[src/rtl/pipe_pkg.sv]
// Shared pipeline types for the elastic stage registers.
//   fd_payload_t : fetch->decode payload fields (packed, MSB first = pc)
//   FD_W         : payload width used when instantiating the IF/ID stage
//   occ_e        : occupancy of a two-entry skid stage
// fd_pack/fd_unpack convert between the struct and the flat payload bus
// that pipe_skid_reg carries, so stage boundaries stay type-safe.
package pipe_pkg;

  typedef struct packed {
    logic [31:0] pc;
    logic [31:0] instr;
    logic        pred_taken;
    logic [7:0]  pht_idx;
    logic        btb_hit;
    logic [31:0] btb_target;
  } fd_payload_t;

  localparam int FD_W = $bits(fd_payload_t);

  typedef enum logic [1:0] {
    OCC_EMPTY = 2'd0,
    OCC_ONE   = 2'd1,
    OCC_FULL  = 2'd2
  } occ_e;

  function automatic logic [FD_W-1:0] fd_pack(input fd_payload_t p);
    return p;
  endfunction

  function automatic fd_payload_t fd_unpack(input logic [FD_W-1:0] d);
    return fd_payload_t'(d);
  endfunction

endpackage

[src/rtl/pipe_skid_reg_if.sv]
// Valid/ready handshake bundle for one elastic pipeline stage.
// Both sides of the stage travel in one bundle:
//   in_valid/in_ready/in_data    : upstream -> stage
//   out_valid/out_ready/out_data : stage -> downstream
// modport slave  : the stage register itself
// modport master : the environment (upstream producer + downstream consumer)
interface pipe_skid_reg_if #(
  parameter int DATA_W = pipe_pkg::FD_W
);
  logic              in_valid;
  logic              in_ready;
  logic [DATA_W-1:0] in_data;
  logic              out_valid;
  logic              out_ready;
  logic [DATA_W-1:0] out_data;

  modport master (
    output in_valid, in_data, out_ready,
    input  in_ready, out_valid, out_data
  );

  modport slave (
    input  in_valid, in_data, out_ready,
    output in_ready, out_valid, out_data
  );
endinterface

[src/rtl/sat_counter.sv]
// Saturating up-counter.
//   clk, rst : clock, asynchronous active-high reset (count -> 0)
//   i_inc    : add one this cycle unless already at all-ones
//   i_clr    : synchronous clear, wins over i_inc
//   o_cnt    : current count
module sat_counter #(
  parameter int W = 16
) (
  input  logic         clk,
  input  logic         rst,
  input  logic         i_inc,
  input  logic         i_clr,
  output logic [W-1:0] o_cnt
);

  logic [W-1:0] r_cnt;

  always_ff @(posedge clk or posedge rst) begin
    if (rst) begin
      r_cnt <= '0;
    end else if (i_clr) begin
      r_cnt <= '0;
    end else if (i_inc && (r_cnt != {W{1'b1}})) begin
      r_cnt <= r_cnt + 1'b1;
    end
  end

  assign o_cnt = r_cnt;

endmodule

[src/rtl/pipe_skid_reg.sv]
// Elastic pipeline-stage register with a two-entry skid buffer.
// The main entry drives the downstream side; the skid entry catches the
// one payload that arrives while the main entry is stalled. in_ready is
// the inverted skid-valid flop, so backpressure never ripples
// combinationally from out_ready to in_ready.
// Ports:
//   clk, rst : clock, asynchronous active-high reset
//   flush    : synchronous kill of both entries (same-cycle push dropped)
//   bus      : pipe_skid_reg_if.slave handshake bundle (in_* / out_*)
//   bp_cnt   : saturating count of cycles with out_valid & ~out_ready
module pipe_skid_reg
  import pipe_pkg::*;
#(
  parameter int DATA_W   = 106,
  parameter bit ZERO_BUB = 1'b1,
  parameter int CNT_W    = 16
) (
  input  logic             clk,
  input  logic             rst,
  input  logic             flush,
  pipe_skid_reg_if.slave   bus,
  output logic [CNT_W-1:0] bp_cnt
);

  occ_e              r_occ;
  logic              r_m_v;
  logic              r_s_v;
  logic [DATA_W-1:0] r_m_d;
  logic [DATA_W-1:0] r_s_d;

  logic w_push;
  logic w_pop;
  logic w_bp_inc;

  assign w_push   = bus.in_valid & ~r_s_v;
  assign w_pop    = r_m_v & bus.out_ready;
  assign w_bp_inc = r_m_v & ~bus.out_ready;

  // Occupancy FSM; valid flags are kept as their own flops so the
  // handshake outputs come straight from registers.
  always_ff @(posedge clk or posedge rst) begin
    if (rst) begin
      r_occ <= OCC_EMPTY;
      r_m_v <= 1'b0;
      r_s_v <= 1'b0;
      r_m_d <= '0;
      r_s_d <= '0;
    end else if (flush) begin
      // Zero the data too so a killed payload can never leak out,
      // even with ZERO_BUB=0.
      r_occ <= OCC_EMPTY;
      r_m_v <= 1'b0;
      r_s_v <= 1'b0;
      r_m_d <= '0;
      r_s_d <= '0;
    end else begin
      case (r_occ)
        OCC_EMPTY: begin
          if (w_push) begin
            r_occ <= OCC_ONE;
            r_m_v <= 1'b1;
            r_m_d <= bus.in_data;
          end
        end
        OCC_ONE: begin
          if (w_push && w_pop) begin
            r_m_d <= bus.in_data;
          end else if (w_push) begin
            r_occ <= OCC_FULL;
            r_s_v <= 1'b1;
            r_s_d <= bus.in_data;
          end else if (w_pop) begin
            r_occ <= OCC_EMPTY;
            r_m_v <= 1'b0;
          end
        end
        OCC_FULL: begin
          // in_ready is low here, so only a pop can move the state.
          if (w_pop) begin
            r_occ <= OCC_ONE;
            r_s_v <= 1'b0;
            r_m_d <= r_s_d;
          end
        end
        default: begin
          r_occ <= OCC_EMPTY;
          r_m_v <= 1'b0;
          r_s_v <= 1'b0;
        end
      endcase
    end
  end

  assign bus.out_valid = r_m_v;
  assign bus.in_ready  = ~r_s_v;
  assign bus.out_data  = (ZERO_BUB && !r_m_v) ? '0 : r_m_d;

  sat_counter #(
    .W(CNT_W)
  ) u_bp_cnt (
    .clk   (clk),
    .rst   (rst),
    .i_inc (w_bp_inc),
    .i_clr (1'b0),
    .o_cnt (bp_cnt)
  );

endmodule
[src/flat_wrapper.sv]
// flat-port wrapper written by rule: the top's interface ports become plain ports
module pipe_skid_reg_flat import pipe_pkg::*;
#(
  parameter int DATA_W   = 106,
  parameter bit ZERO_BUB = 1'b1,
  parameter int CNT_W    = 16
)
  (clk, rst, flush, bp_cnt, bus_in_valid, bus_in_data, bus_out_ready, bus_in_ready, bus_out_valid, bus_out_data);
  pipe_skid_reg_if #(.DATA_W(DATA_W)) bus_i ();
  input  logic clk;
  input  logic rst;
  input  logic flush;
  output logic [CNT_W-1:0] bp_cnt;
  input wire logic [$bits(bus_i.in_valid)-1:0] bus_in_valid;
  input wire logic [$bits(bus_i.in_data)-1:0] bus_in_data;
  input wire logic [$bits(bus_i.out_ready)-1:0] bus_out_ready;
  output wire logic [$bits(bus_i.in_ready)-1:0] bus_in_ready;
  output wire logic [$bits(bus_i.out_valid)-1:0] bus_out_valid;
  output wire logic [$bits(bus_i.out_data)-1:0] bus_out_data;
  assign bus_i.in_valid = bus_in_valid;
  assign bus_i.in_data = bus_in_data;
  assign bus_i.out_ready = bus_out_ready;
  assign bus_in_ready = bus_i.in_ready;
  assign bus_out_valid = bus_i.out_valid;
  assign bus_out_data = bus_i.out_data;
  pipe_skid_reg #(.DATA_W(DATA_W), .ZERO_BUB(ZERO_BUB), .CNT_W(CNT_W)) u_core (.clk(clk), .rst(rst), .flush(flush), .bus(bus_i), .bp_cnt(bp_cnt));
endmodule
[config.mk]
export PLATFORM = ihp-sg13g2
export DESIGN_NAME = pipe_skid_reg_flat
export DESIGN_NICKNAME = d
export VERILOG_FILES = /design/src/rtl/pipe_pkg.sv /design/src/rtl/pipe_skid_reg_if.sv /design/src/rtl/sat_counter.sv /design/src/rtl/pipe_skid_reg.sv /design/src/flat_wrapper.sv
export SDC_FILE = /design/constraint.sdc
export NUM_CORES = 1
export LEC_CHECK = 0
export ABC_AREA = 1
export ABC_CLOCK_PERIOD_IN_PS = 10100
export BUFFER_PORTS_ARGS = -buffer_cell sg13g2_buf_4
export CAP_MARGIN = 20
export CORE_ASPECT_RATIO = 0.9
export CORE_MARGIN = 20
export CORE_UTILIZATION = 55
export CTS_CLUSTER_SIZE = 8
export DETAILED_ROUTE_END_ITERATION = 8
export PLACE_DENSITY_LB_ADDON = 0.15
export SLEW_MARGIN = 25
export SYNTH_ARGS = -nofsm -noshare
export SYNTH_HDL_FRONTEND = slang
export SYNTH_SLANG_ARGS = --single-unit
[constraint.sdc]
create_clock -name clk -period 10.1 [get_ports clk]
set_clock_uncertainty 0.2 [all_clocks]
set_input_delay 0.505 -clock clk [delete_from_list [all_inputs] [get_ports clk]]
set_output_delay 0.505 -clock clk [all_outputs]
set_load 0.01 [all_outputs]
==> impl_summary.log, run 1 <==
INFO  metric cts_post_setup_buffers_inserted = 0
INFO  metric tritoncts = built
INFO  metric grt_max_degree = 9
INFO  metric report.final.slew_viol_count = 0
INFO  metric post-route-drc-count = 0
INFO  metric synth_sequential_area_ratio = 0.549
INFO  metric detail_route.vias_per_cell = roughly 5.7
INFO  metric detail-route-antenna-nets = 0
INFO  metric cp-start-kind = primary input
INFO  metric final_common_cell = nand2_1
INFO  metric hold_ws = 0.0861 ns
INFO  metric route.vias.total = 9291
INFO  metric register_bit_total_from_synthesis = 232
INFO  metric fanout_violations = 0
INFO  metric grt_antenna_before_repair = 0
INFO  metric layout_common_cells = nand2_1, inv_1, buf_4
INFO  metric finalSetupViolations = 0
INFO  metric multi_input_comb_area = 7350 sq um
INFO  metric clk_root_buffer_cell = buf_8
INFO  metric antenna_cells_inserted = 0
INFO  metric grt_pass1_wl = roughly 65000 um
INFO  metric routed.top_layer = Metal5
INFO  metric post_cts_resize_count = 0
INFO  metric dominantRegCellSynth = dfrbpq_1
INFO  metric power-per-cell-area = 124 nW/um^2
INFO  metric postCtsHoldBufs = 0
INFO  metric area_growth = 26.5%
INFO  metric cp_num_buf_inv = 9
INFO  metric hpwl = approximately 34000 um
INFO  metric critical_path.max_fanout = 8
INFO  metric synthesis.yosys.warnings = 1
INFO  metric number_of_nets_in_the_layout = 1750
INFO  metric setup_repair_after_global_routing_missed_its_margin = false
INFO  metric cp_slowest_stage_delay = 0.33 ns
INFO  metric cts_made_buffers = 38
INFO  metric clock.fmax = approximately 340 MHz
INFO  metric netlist-cell-type-count = 22
INFO  metric max_slew.worst_pin.slew = 0.393 ns
INFO  metric outcome = finished, final reports clean
INFO  metric grt.total_usage = 0.0988
INFO  metric worst_slew_margin_rel = 0.843
INFO  metric type_of_the_worst_setup_path = primary input to flip-flop
INFO  metric drt-pass1-iter-count = 5
INFO  metric clock_path_buffers = 3
INFO  metric final_hold_viol_count = 0
INFO  metric mappedNetlistArea = between 20000 and 25000 sq um
INFO  metric drt_first_iter_violations = 406
INFO  metric wl_metal4 = 1070 um
INFO  metric numPortBuffers = 234
INFO  metric worstPathCellList = buf_4, nand2_1, inv_1, a21oi_1, inv_1, nor2_1, a21oi_1, buf_1, buf_1, buf_1, buf_1, buf_1, buf_1, mux2_1
INFO  metric average_size_of_a_mapped_cell = around 16 sq um
INFO  metric irDropWorstVdd = 2470 uV
INFO  metric cp_slowest_cell = a21oi_1
INFO  metric synthesis.instances = 1295
INFO  metric design.die.area = 54800 sq um
INFO  metric critical-path-top-delay-family = buffers and inverters
INFO  metric routed_len_inst = about 25 um
INFO  metric filler_cell_count = 1635
INFO  metric syn-num-nets = 1406
INFO  metric later_pin_clock_latency_in_the_skew_report = between 0.2 and 0.3 ns
INFO  metric period_needed = 2.96 ns
INFO  metric depth_of_the_cts_h_tree = 3
INFO  metric gp_congestion = 0.544
INFO  metric endpoint_kind = flip-flop
INFO  metric arrival = 2.92 ns
INFO  metric clkSinkCount = 232
INFO  metric floorplan.initialDensity = 0.572
INFO  metric die_h = 224 um
INFO  metric max-cap-violations = 0
INFO  metric final_core_util = 0.723
INFO  metric hold_path.class = flip-flop to flip-flop
INFO  metric grt_pass1_vias = 9921
INFO  metric clkSlewWorstSetupHoldPaths = 0.02 ns
INFO  metric placeableCoreArea = 36200 sq um
INFO  metric data_required_time_at_the_worst_endpoint = around 10 ns
INFO  metric tns = 0 ns
INFO  metric boundaryPins = ~240
INFO  metric total_routed_wire_length_on_the_metal2_layer = 21400 um
INFO  metric power_leakage = 831 nW
INFO  metric layout.area.seq = 11400 sq um
INFO  metric layout-drive-gt1-share = 0.184
INFO  metric final.period_utilization = 0.293
INFO  metric globalRoute.totalOverflow = 0
INFO  metric detailed_routed_wire_length_on_metal3 = 18600 um
INFO  metric finalWirelength = 41100 um
INFO  metric horiz_die_dim = 245 um
INFO  metric rows = 47
INFO  metric critical_path_most_common_cell = buf_1
INFO  metric tapcell.inserted = 0
-- area by class of cell --
type                    instances  share of cell area
inverters                     240              0.0498
clock buffers                  41              0.0635
flip-flops and latches        232               0.434
multi-input cells             738               0.281
repair buffers                389               0.173
-- synthesized netlist by cell type, types with 4 or more instances --
library cell / instances / area [sq um]
dfrbpq_1: 232 / 11400
nand2_2: 22 / 240
nor3_2: 4 / 65.3
xnor2_1: 6 / 87.1
a21oi_1: 9 / 81.6
inv_1: 240 / 1310
buf_1: 68 / 494
o21ai_1: 111 / 1010
nand3_1: 16 / 145
mux2_1: 106 / 1920
a22oi_1: 109 / 1180
nor2_1: 16 / 116
buf_2: 13 / 118
nand2_1: 329 / 2390
-- stage by stage --
step / setup slack, ns / total power, mW / area, sq um / cells
final: 7.14 / 3.24 / 26200 / 1640
after global routing: 6.99 / 3.37 / 26200 / 1640
after CTS: 7.18 / 3.25 / 26200 / 1640
after global placement: 6.95 / 2.45 / 24500 / 1599
after floorplan: 5.26 / 2.19 / 20700 / 1295
after detailed placement: 6.91 / 2.46 / 24500 / 1599
-- state kept, by name, indices dropped and copies added, names as in the netlist --
register	count
u_core.bus.out_valid	1
u_core.r_m_d	106
u_core.r_occ	2
u_core.r_s_d	106
u_core.r_s_v	1
u_core.u_bp_cnt.o_cnt	16
-- final timing paths --
check / to / depth (start not counted) / slack [ns] / startpoint
worst max-delay path: u_core.r_m_d[53] / 14 / 7.14 / bus_out_ready
worst min-delay path: u_core.r_s_d[47] / 2 / 0.09 / u_core.r_s_d[47]
worst max register to register: u_core.r_m_d[53] / 12 / 7.21 / u_core.r_s_v
worst min register to register: u_core.r_s_d[47] / 2 / 0.09 / u_core.r_s_d[47]
max in group asynchronous: u_core.r_s_d[55] / 9 / 7.75 / rst
min in group asynchronous: u_core.r_s_d[4] / 2 / 0.33 / rst
-- worst register-to-register path: stages, from the launching register on --
cell and delay, ns:
dfrbpq_1 0.16, inv_1 0.06, nand2_1 0.14, nor2_1 0.14, nor2_1 0.11, a21oi_1 0.33, buf_1 0.25, buf_1 0.24
buf_1 0.20, buf_1 0.23, buf_1 0.23, buf_1 0.25, mux2_1 0.21
-- per-layer routing --
metal	vias to the layer above	GRT usage
Metal1	4994	-
Metal2	4146	0.236
Metal3	149	0.164
Metal4	2	0.00109
Metal5	-	0
-- report_power, final --
group	switching [mW]	internal, mW
Clock	0.261	0.525
Combinational	0.343	0.358
Sequential	0.113	1.64
-- cells by family after synthesis --
family / share of synthesized area
AND/OR/NAND/NOR: 0.146
buffers and inverters: 0.0963
flip-flops: 0.549
AO/OA/AOI/OAI: 0.110
multiplexers: 0.0929
XOR/XNOR: 0.00561
Note: power is estimated with default switching activity, not from simulation.
==> run 2, diff against run 1 <==
--- a/config.mk
+++ b/config.mk
@@ -6,7 +6,7 @@
 export NUM_CORES = 1
 export LEC_CHECK = 0
 export ABC_AREA = 1
-export ABC_CLOCK_PERIOD_IN_PS = 10100
+export ABC_CLOCK_PERIOD_IN_PS = 2850
 export BUFFER_PORTS_ARGS = -buffer_cell sg13g2_buf_4
 export CAP_MARGIN = 20
 export CORE_ASPECT_RATIO = 0.9
==> constraint.sdc (replaced) <==
create_clock -name clk -period 2.85 [get_ports clk]
set_clock_uncertainty 0.2 [all_clocks]
set_input_delay 0.1425 -clock clk [delete_from_list [all_inputs] [get_ports clk]]
set_output_delay 0.1425 -clock clk [all_outputs]
set_load 0.01 [all_outputs]
==> run 2 against run 1 <==
Net effect:
- count of clock-buffer cells in the layout unchanged
- cell count is 7.5% higher
- largest cell class unchanged
- sequential share of layout area is 3.0 points lower
- via count rose by 7.1%
- core utilization is 5.3 points higher
- wire length grew 9.6%
- clock power rose to 3.6 times the previous value
- sequential cell count unchanged
- cell area is 7.4% higher
- setup slack worse by 6.5 ns
==> impl_summary.log, run 2 (synthesis gave the netlist of run 1 again) <==
INFO  metric critical_path.max_fanout = 8 (unchanged)
INFO  metric hold_ws = 0.0868 ns (was 0.0861 ns)
INFO  metric placeableCoreArea = 36200 sq um (unchanged)
INFO  metric final.period_utilization = 0.783
INFO  metric power_switching = 2.61 mW (was 0.717 mW)
INFO  metric cts_post_setup_buffers_inserted = 0 (unchanged)
INFO  metric count_of_non_filler_cells_in_the_finished_layout = 1763 (was 1640)
INFO  metric cp-start-kind = flip-flop (was primary input)
INFO  metric critical-path-top-delay-family = simple AND/OR/NAND/NOR gates (was buffers and inverters)
INFO  metric die_h = 224 um (unchanged)
INFO  metric grt_antenna_before_repair = 0 (unchanged)
INFO  metric post_cts_resize_count = 0 (unchanged)
INFO  metric detail-route-antenna-nets = 0 (unchanged)
INFO  metric cp_slowest_cell = nand3_1 (was a21oi_1)
INFO  metric floorplan.initialDensity = 0.572 (unchanged)
INFO  metric arrival = 2.20 ns (was 2.92 ns)
INFO  metric power-per-cell-area = 414 nW/um^2 (was 124 nW/um^2)
INFO  metric boundaryPins = 235 (unchanged)
INFO  metric tns = 0 ns (unchanged)
INFO  metric later_pin_clock_latency_in_the_skew_report = 0.29 ns (about the same)
INFO  metric pwr-share-comb = 0.228 (was 0.217)
INFO  metric max-cap-violations = 0 (unchanged)
INFO  metric post-route-drc-count = 0 (unchanged)
INFO  metric route.vias.total = 9953 (was 9291)
INFO  metric power_leakage = 778 nW (was 831 nW)
INFO  metric horiz_die_dim = 245 um (unchanged)
INFO  metric worst_slew_margin_rel = 0.783 (was 0.843)
INFO  metric sw_frac_of_total = 0.224 (was 0.221)
INFO  metric report.final.slew_viol_count = 0 (unchanged)
INFO  metric clk_root_buffer_cell = buf_8 (unchanged)
INFO  metric rows = 47 (unchanged)
INFO  metric irDropWorstVdd = 6750 uV (was 2470 uV)
INFO  metric numPortBuffers = 234 (unchanged)
INFO  metric period_needed = about 2.2 ns
INFO  metric clkPwrFrac = 0.240 (was 0.243)
INFO  metric clkSinkCount = 232 (unchanged)
INFO  metric area_growth = 35.9% (was 26.5%)
INFO  metric design.die.area = 54800 sq um (unchanged)
INFO  metric grt_max_degree = 9 (unchanged)
INFO  metric number_of_nets_in_the_layout = 1873 (was 1750)
INFO  metric tritoncts = built (unchanged)
INFO  metric depth_of_the_cts_h_tree = 3 (unchanged)
INFO  metric final_common_cell = nand2_1 (unchanged)
INFO  metric worstPathCellList = nand2_2, nor3_2, nand3_1, nor3_2, nand3_1, nor3_2, nand3_1, nand2_2, buf_1, nand2_1, nand2_1 (was buf_4, nand2_1, inv_1, a21oi_1, inv_1, nor2_1, a21oi_1, buf_1, buf_1, buf_1, buf_1, buf_1, buf_1, mux2_1)
INFO  metric antenna_cells_inserted = 0 (unchanged)
INFO  metric post-place-cells = 1609 (was 1599)
INFO  metric setup_repair_after_global_routing_missed_its_margin = false (unchanged)
INFO  metric cp_num_buf_inv = 1 (was 9)
INFO  metric routed_len_inst = 25.6 um (was 25.1 um)
INFO  metric grt.total_usage = 0.108 (was 0.0988)
INFO  metric drt_first_iter_violations = 455 (was 406)
INFO  metric power_share_of_the_sequential_group = 0.531 (was 0.541)
INFO  metric layout_common_cells = nand2_1, inv_1, buf_4 (unchanged)
INFO  metric data_required_time_at_the_worst_endpoint = 2.82 ns (was 10.06 ns)
INFO  metric clock_path_buffers = 3 (unchanged)
INFO  metric gp_congestion = 0.552 (was 0.544)
INFO  metric layout-drive-gt1-share = 0.176 (was 0.184)
INFO  metric power.internal = 9.04 mW (was 2.52 mW)
INFO  metric grt_pass1_wl = 70700 um (was 65100 um)
INFO  metric max_slew.worst_pin.slew = 0.545 ns (was 0.393 ns)
INFO  metric cp_slowest_stage_delay = 0.30 ns (was 0.33 ns)
INFO  metric cts_made_buffers = 38 (unchanged)
INFO  metric type_of_the_worst_setup_path = flip-flop to flip-flop (was primary input to flip-flop)
INFO  metric tapcell.inserted = 0 (unchanged)
INFO  metric outcome = finished, final reports clean (unchanged)
INFO  metric grt_pass1_vias = 10400 (was 9921)
INFO  metric clock.fmax = between 400 and 500 MHz
INFO  metric globalRoute.totalOverflow = 0 (unchanged)
INFO  metric hold_path.class = flip-flop to flip-flop (unchanged)
INFO  metric hpwl = 34100 um (was 33600 um)
INFO  metric final_hold_viol_count = 0 (unchanged)
INFO  metric fanout_violations = 0 (unchanged)
INFO  metric endpoint_kind = flip-flop (unchanged)
INFO  metric finalWirelength = 45100 um (was 41100 um)
INFO  metric detail_route.vias_per_cell = 5.65 (was 5.67)
INFO  metric clkSlewWorstSetupHoldPaths = 0.02 ns (about the same)
INFO  metric drt-pass1-iter-count = 4 (was 5)
INFO  metric filler_cell_count = 1400 (was 1635)
INFO  metric finalSetupViolations = 0 (unchanged)
==> run 2: cell types whose count changed in the layout (fill, tap and decap cells not counted) <==
cell           before  now
buf_1             155  157
dlygate4sd3_1       0  113
inv_2               0    1
buf_2               0    8
inv_1             240  239
==> run 2: final cells by class <==
class / instances / area, sq um / area share
flip-flops and latches: 232 / 11400 / 0.404
multi-input cells: 738 / 7350 / 0.261
repair buffers: 512 / 6450 / 0.229
clock buffers: 41 / 1660 / 0.0591
inverters: 240 / 1310 / 0.0465
==> run 2: metrics by stage <==
step	total power [mW]	util	worst slack, ns	cell area [sq um]
detailed placement	8.76	0.680	0.679	24600
CTS	11.7	0.777	0.678	28100
global route	12.1	0.777	0.469	28100
floorplan	7.73	-	0.311	20700
global placement	8.69	0.680	0.837	24600
finish	11.6	0.777	0.618	28100
==> run 2: routing by layer <==
metal / up-vias / wire length [um] / global-route usage
Metal2: 4508 / 23800 / 0.266
Metal4: 0 / 1290 / 0
Metal1: 5244 / - / -
Metal5: - / 0 / 0
Metal3: 201 / 19900 / 0.175
==> run 2: worst register-to-register path, stage by stage, from the launching register on <==
cell and delay (ns):
dfrbpq_1 0.26, nand2_2 0.10, nor3_2 0.09, nand3_1 0.19, nor3_2 0.13, nand3_1 0.15, nor3_2 0.15, nand3_1 0.30
nand2_2 0.16, buf_1 0.25, nand2_1 0.09, nand2_1 0.05
==> run 2: path summary, 6_finish.rpt <==
path | depth (start not counted) | slack, ns | to | start
max | 11 | 0.62 | u_core.u_bp_cnt.o_cnt[0] | u_core.u_bp_cnt.o_cnt[0]
min reg2reg | 2 | 0.09 | u_core.r_s_d[25] | u_core.r_s_d[25]
min in group asynchronous | 3 | 0.33 | u_core.r_m_d[20] | rst
max in group asynchronous | 7 | 1.28 | u_core.r_m_d[76] | rst
min | 2 | 0.09 | u_core.r_s_d[25] | u_core.r_s_d[25]
max reg2reg | 11 | 0.62 | u_core.u_bp_cnt.o_cnt[0] | u_core.u_bp_cnt.o_cnt[0]
==> run 2: power by group through the flow <==
stage                     clock network, mW  logic (mW)  registers, mW
after global routing                   2.92        2.91           6.28
final                                  2.80        2.66           6.19
after detailed placement                  0        2.53           6.22
after global placement                    0        2.48           6.21
after CTS                              2.81        2.66           6.20
after floorplan                           0        1.64           6.09
==> run 2: repair_timing <==
action	4_1_cts	5_1_grt
hold buffers	113	0
endpoints found under the hold margin	213	0
setup endpoints to repair	0	0
==> run 3, diff against run 2 <==
--- a/config.mk
+++ b/config.mk
@@ -6,12 +6,12 @@
 export NUM_CORES = 1
 export LEC_CHECK = 0
 export ABC_AREA = 1
-export ABC_CLOCK_PERIOD_IN_PS = 2850
+export ABC_CLOCK_PERIOD_IN_PS = 1900
 export BUFFER_PORTS_ARGS = -buffer_cell sg13g2_buf_4
 export CAP_MARGIN = 20
 export CORE_ASPECT_RATIO = 0.9
 export CORE_MARGIN = 20
-export CORE_UTILIZATION = 55
+export CORE_UTILIZATION = 51
 export CTS_CLUSTER_SIZE = 8
 export DETAILED_ROUTE_END_ITERATION = 8
 export PLACE_DENSITY_LB_ADDON = 0.15
==> constraint.sdc (replaced) <==
create_clock -name clk -period 1.9 [get_ports clk]
set_clock_uncertainty 0.2 [all_clocks]
set_input_delay 0.095 -clock clk [delete_from_list [all_inputs] [get_ports clk]]
set_output_delay 0.095 -clock clk [all_outputs]
set_load 0.01 [all_outputs]
==> run 3 against run 2 <==
Net effect:
- global-route usage down 0.93 points
- first-iteration DRC count is 6.8% lower
- register-to-register slack worse by 0.48 ns
- via count is 1.2% lower
- clock power up 49%
- critical path type is now primary input to flip-flop
- critical endpoint is now u_core.r_m_d[91]
- highest routed layer unchanged
==> impl_summary.log, run 3 (synthesis gave the netlist of run 1 again) <==
INFO  metric outcome = finished, final reports clean (unchanged)
INFO  metric tns = 0 ns (unchanged)
INFO  metric endpoint_kind = flip-flop (unchanged)
INFO  metric grt_max_degree = 9 (unchanged)
INFO  metric irDropWorstVdd = 9960 uV (was 6750 uV)
INFO  metric gp_congestion = 0.561 (was 0.552)
INFO  metric rows = 49 (was 47)
INFO  metric boundaryPins = 235 (unchanged)
INFO  metric hold_path.class = primary input to async pin (was flip-flop to flip-flop)
INFO  metric hpwl = 33600 um (was 34100 um)
INFO  metric max_slew.worst_pin.slew = 0.240 ns (was 0.545 ns)
INFO  metric period_needed = between 1.5 and 2 ns
INFO  metric horiz_die_dim = 252 um (was 245 um)
INFO  metric design.die.area = 58400 sq um (was 54800 sq um)
INFO  metric critical_path.max_fanout = 8 (unchanged)
INFO  metric hold_ws = 0.0333 ns (was 0.0868 ns)
INFO  metric clock_path_buffers = 3 (unchanged)
INFO  metric cts_made_buffers = 38 (unchanged)
INFO  metric setup.reg_to_reg.worst_slack = 0.14 ns (was 0.62 ns)
INFO  metric number_of_nets_in_the_layout = 1893 (was 1873)
INFO  metric final_hold_viol_count = 0 (unchanged)
INFO  metric area_growth = 37.3% (was 35.9%)
INFO  metric clock.fmax = about 560 MHz
INFO  metric clkSlewWorstSetupHoldPaths = 0.03 ns (was 0.02 ns)
INFO  metric worst-r2r-cell-count = 11 (unchanged)
INFO  metric clk_root_buffer_cell = buf_8 (unchanged)
INFO  metric fanout_violations = 0 (unchanged)
INFO  metric die_h = 231 um (was 224 um)
INFO  metric depth_of_the_cts_h_tree = 3 (unchanged)
INFO  metric globalRoute.totalOverflow = 0 (unchanged)
INFO  metric power_leakage = 938 nW (was 778 nW)
INFO  metric floorplan.initialDensity = 0.527 (was 0.572)
INFO  metric timing.final.ws_setup = 0.101 ns (was 0.618 ns)
INFO  metric regToRegStartpoint = u_core.u_bp_cnt.o_cnt[0] (unchanged)
INFO  metric finalWirelength = 44300 um (was 45100 um)
INFO  metric final_common_cell = nand2_1 (unchanged)
INFO  metric placeableCoreArea = 39300 sq um (was 36200 sq um)
INFO  metric detail_route.vias_per_cell = 5.52 (was 5.65)
INFO  metric count_of_non_filler_cells_in_the_finished_layout = 1783 (was 1763)
INFO  metric routed_len_inst = 24.8 um (was 25.6 um)
INFO  metric drt_first_iter_violations = 424 (was 455)
INFO  metric grt_pass1_wl = 69200 um (was 70700 um)
INFO  metric final.period_utilization = 0.947
INFO  metric post-route-drc-count = 0 (unchanged)
INFO  metric type_of_the_worst_setup_path = primary input to flip-flop (was flip-flop to flip-flop)
INFO  metric drt-pass1-iter-count = 4 (unchanged)
INFO  metric later_pin_clock_latency_in_the_skew_report = 0.29 ns (about the same)
INFO  metric detail-route-antenna-nets = 0 (unchanged)
INFO  metric data_required_time_at_the_worst_endpoint = 1.86 ns (was 2.82 ns)
INFO  metric reg2reg_to = u_core.u_bp_cnt.o_cnt[2] (was u_core.u_bp_cnt.o_cnt[0])
INFO  metric grt.total_usage = 0.0989 (was 0.108)
INFO  metric dpl_worst_slack = 0.0972 ns (was 0.679 ns)
INFO  metric grt_antenna_before_repair = 0 (unchanged)
INFO  metric post-place-cells = 1629 (was 1609)
INFO  metric worst_slew_margin_rel = 0.904 (was 0.783)
INFO  metric cp-start-kind = primary input (was flip-flop)
INFO  metric max-cap-violations = 0 (unchanged)
INFO  metric clkSinkCount = 232 (unchanged)
INFO  metric power-per-cell-area = 618 nW/um^2 (was 414 nW/um^2)
INFO  metric finalSetupViolations = 0 (unchanged)
INFO  metric arrival = 1.76 ns (was 2.20 ns)
INFO  metric filler_cell_count = 1707 (was 1400)
INFO  metric route.vias.total = 9834 (was 9953)
INFO  metric grt_pass1_vias = 10400 (about the same)
INFO  metric report.final.slew_viol_count = 0 (unchanged)
INFO  metric numPortBuffers = 234 (unchanged)
INFO  metric antenna_cells_inserted = 0 (unchanged)
INFO  metric layout-drive-gt1-share = 0.191 (was 0.176)
INFO  metric tapcell.inserted = 0 (unchanged)
INFO  metric layout_common_cells = nand2_1, buf_4, inv_1 (was nand2_1, inv_1, buf_4)
INFO  metric tritoncts = built (unchanged)
[run 3: critical path, cell delays in order]
cell and delay, ns:
dlygate4sd3_1 0.35, buf_4 0.10, nand2_1 0.07, inv_1 0.11, a21oi_1 0.09, inv_1 0.07, nor2_1 0.07, a21oi_1 0.14
buf_4 0.18, buf_1 0.13, buf_2 0.17, mux2_1 0.19
[run 3: worst max path at each step]
stage	from	end	slack (ns)
2_1_floorplan	u_core.u_bp_cnt.o_cnt[0]	u_core.u_bp_cnt.o_cnt[8]	0.29
3_5_place_dp	u_core.u_bp_cnt.o_cnt[1]	u_core.u_bp_cnt.o_cnt[0]	0.1
3_3_place_gp	u_core.u_bp_cnt.o_cnt[0]	u_core.u_bp_cnt.o_cnt[0]	0.14
5_1_grt	u_core.u_bp_cnt.o_cnt[3]	u_core.u_bp_cnt.o_cnt[4]	-0.002
4_1_cts	u_core.bus.out_valid	bus_out_data[49]	0.05
6_report	bus_out_ready	u_core.r_m_d[91]	0.10
[run 3: repair_timing]
action	CTS	global route
pin swaps	0	1
hold endpoints to repair	224	0
gates resized for setup	1	8
setup buffers	0	3
setup endpoints to repair	8	33
hold buffers	110	0
[run 3: final cells by class]
cell class	instances	area, sq um	share of cell area
flip-flops and latches	232	11400	0.400
multi-input cells	738	7360	0.259
repair buffers	532	6730	0.237
clock buffers	41	1660	0.0585
inverters	240	1310	0.0461
[run 3: where the power goes]
part | switching (mW) | total, mW | internal, mW
Clock | 1.39 | 4.18 | 2.79
Sequential | 0.557 | 9.26 | 8.70
Combinational | 1.94 | 4.12 | 2.18
[run 3: per-stage QoR]
step                total power [mW]   util  area [sq um]
floorplan                       11.6      -         20700
global placement                13.2  0.634         24900
detailed placement              13.2  0.634         24900
CTS                             17.6  0.722         28400
global route                    18.3  0.724         28400
finish                          17.6  0.724         28400
[run 3: layer usage]
layer | GRT usage | wire length [um]
Metal2 | 0.240 | 23400
Metal3 | 0.164 | 20000
Metal4 | 0 | 907
Metal5 | 0 | 0
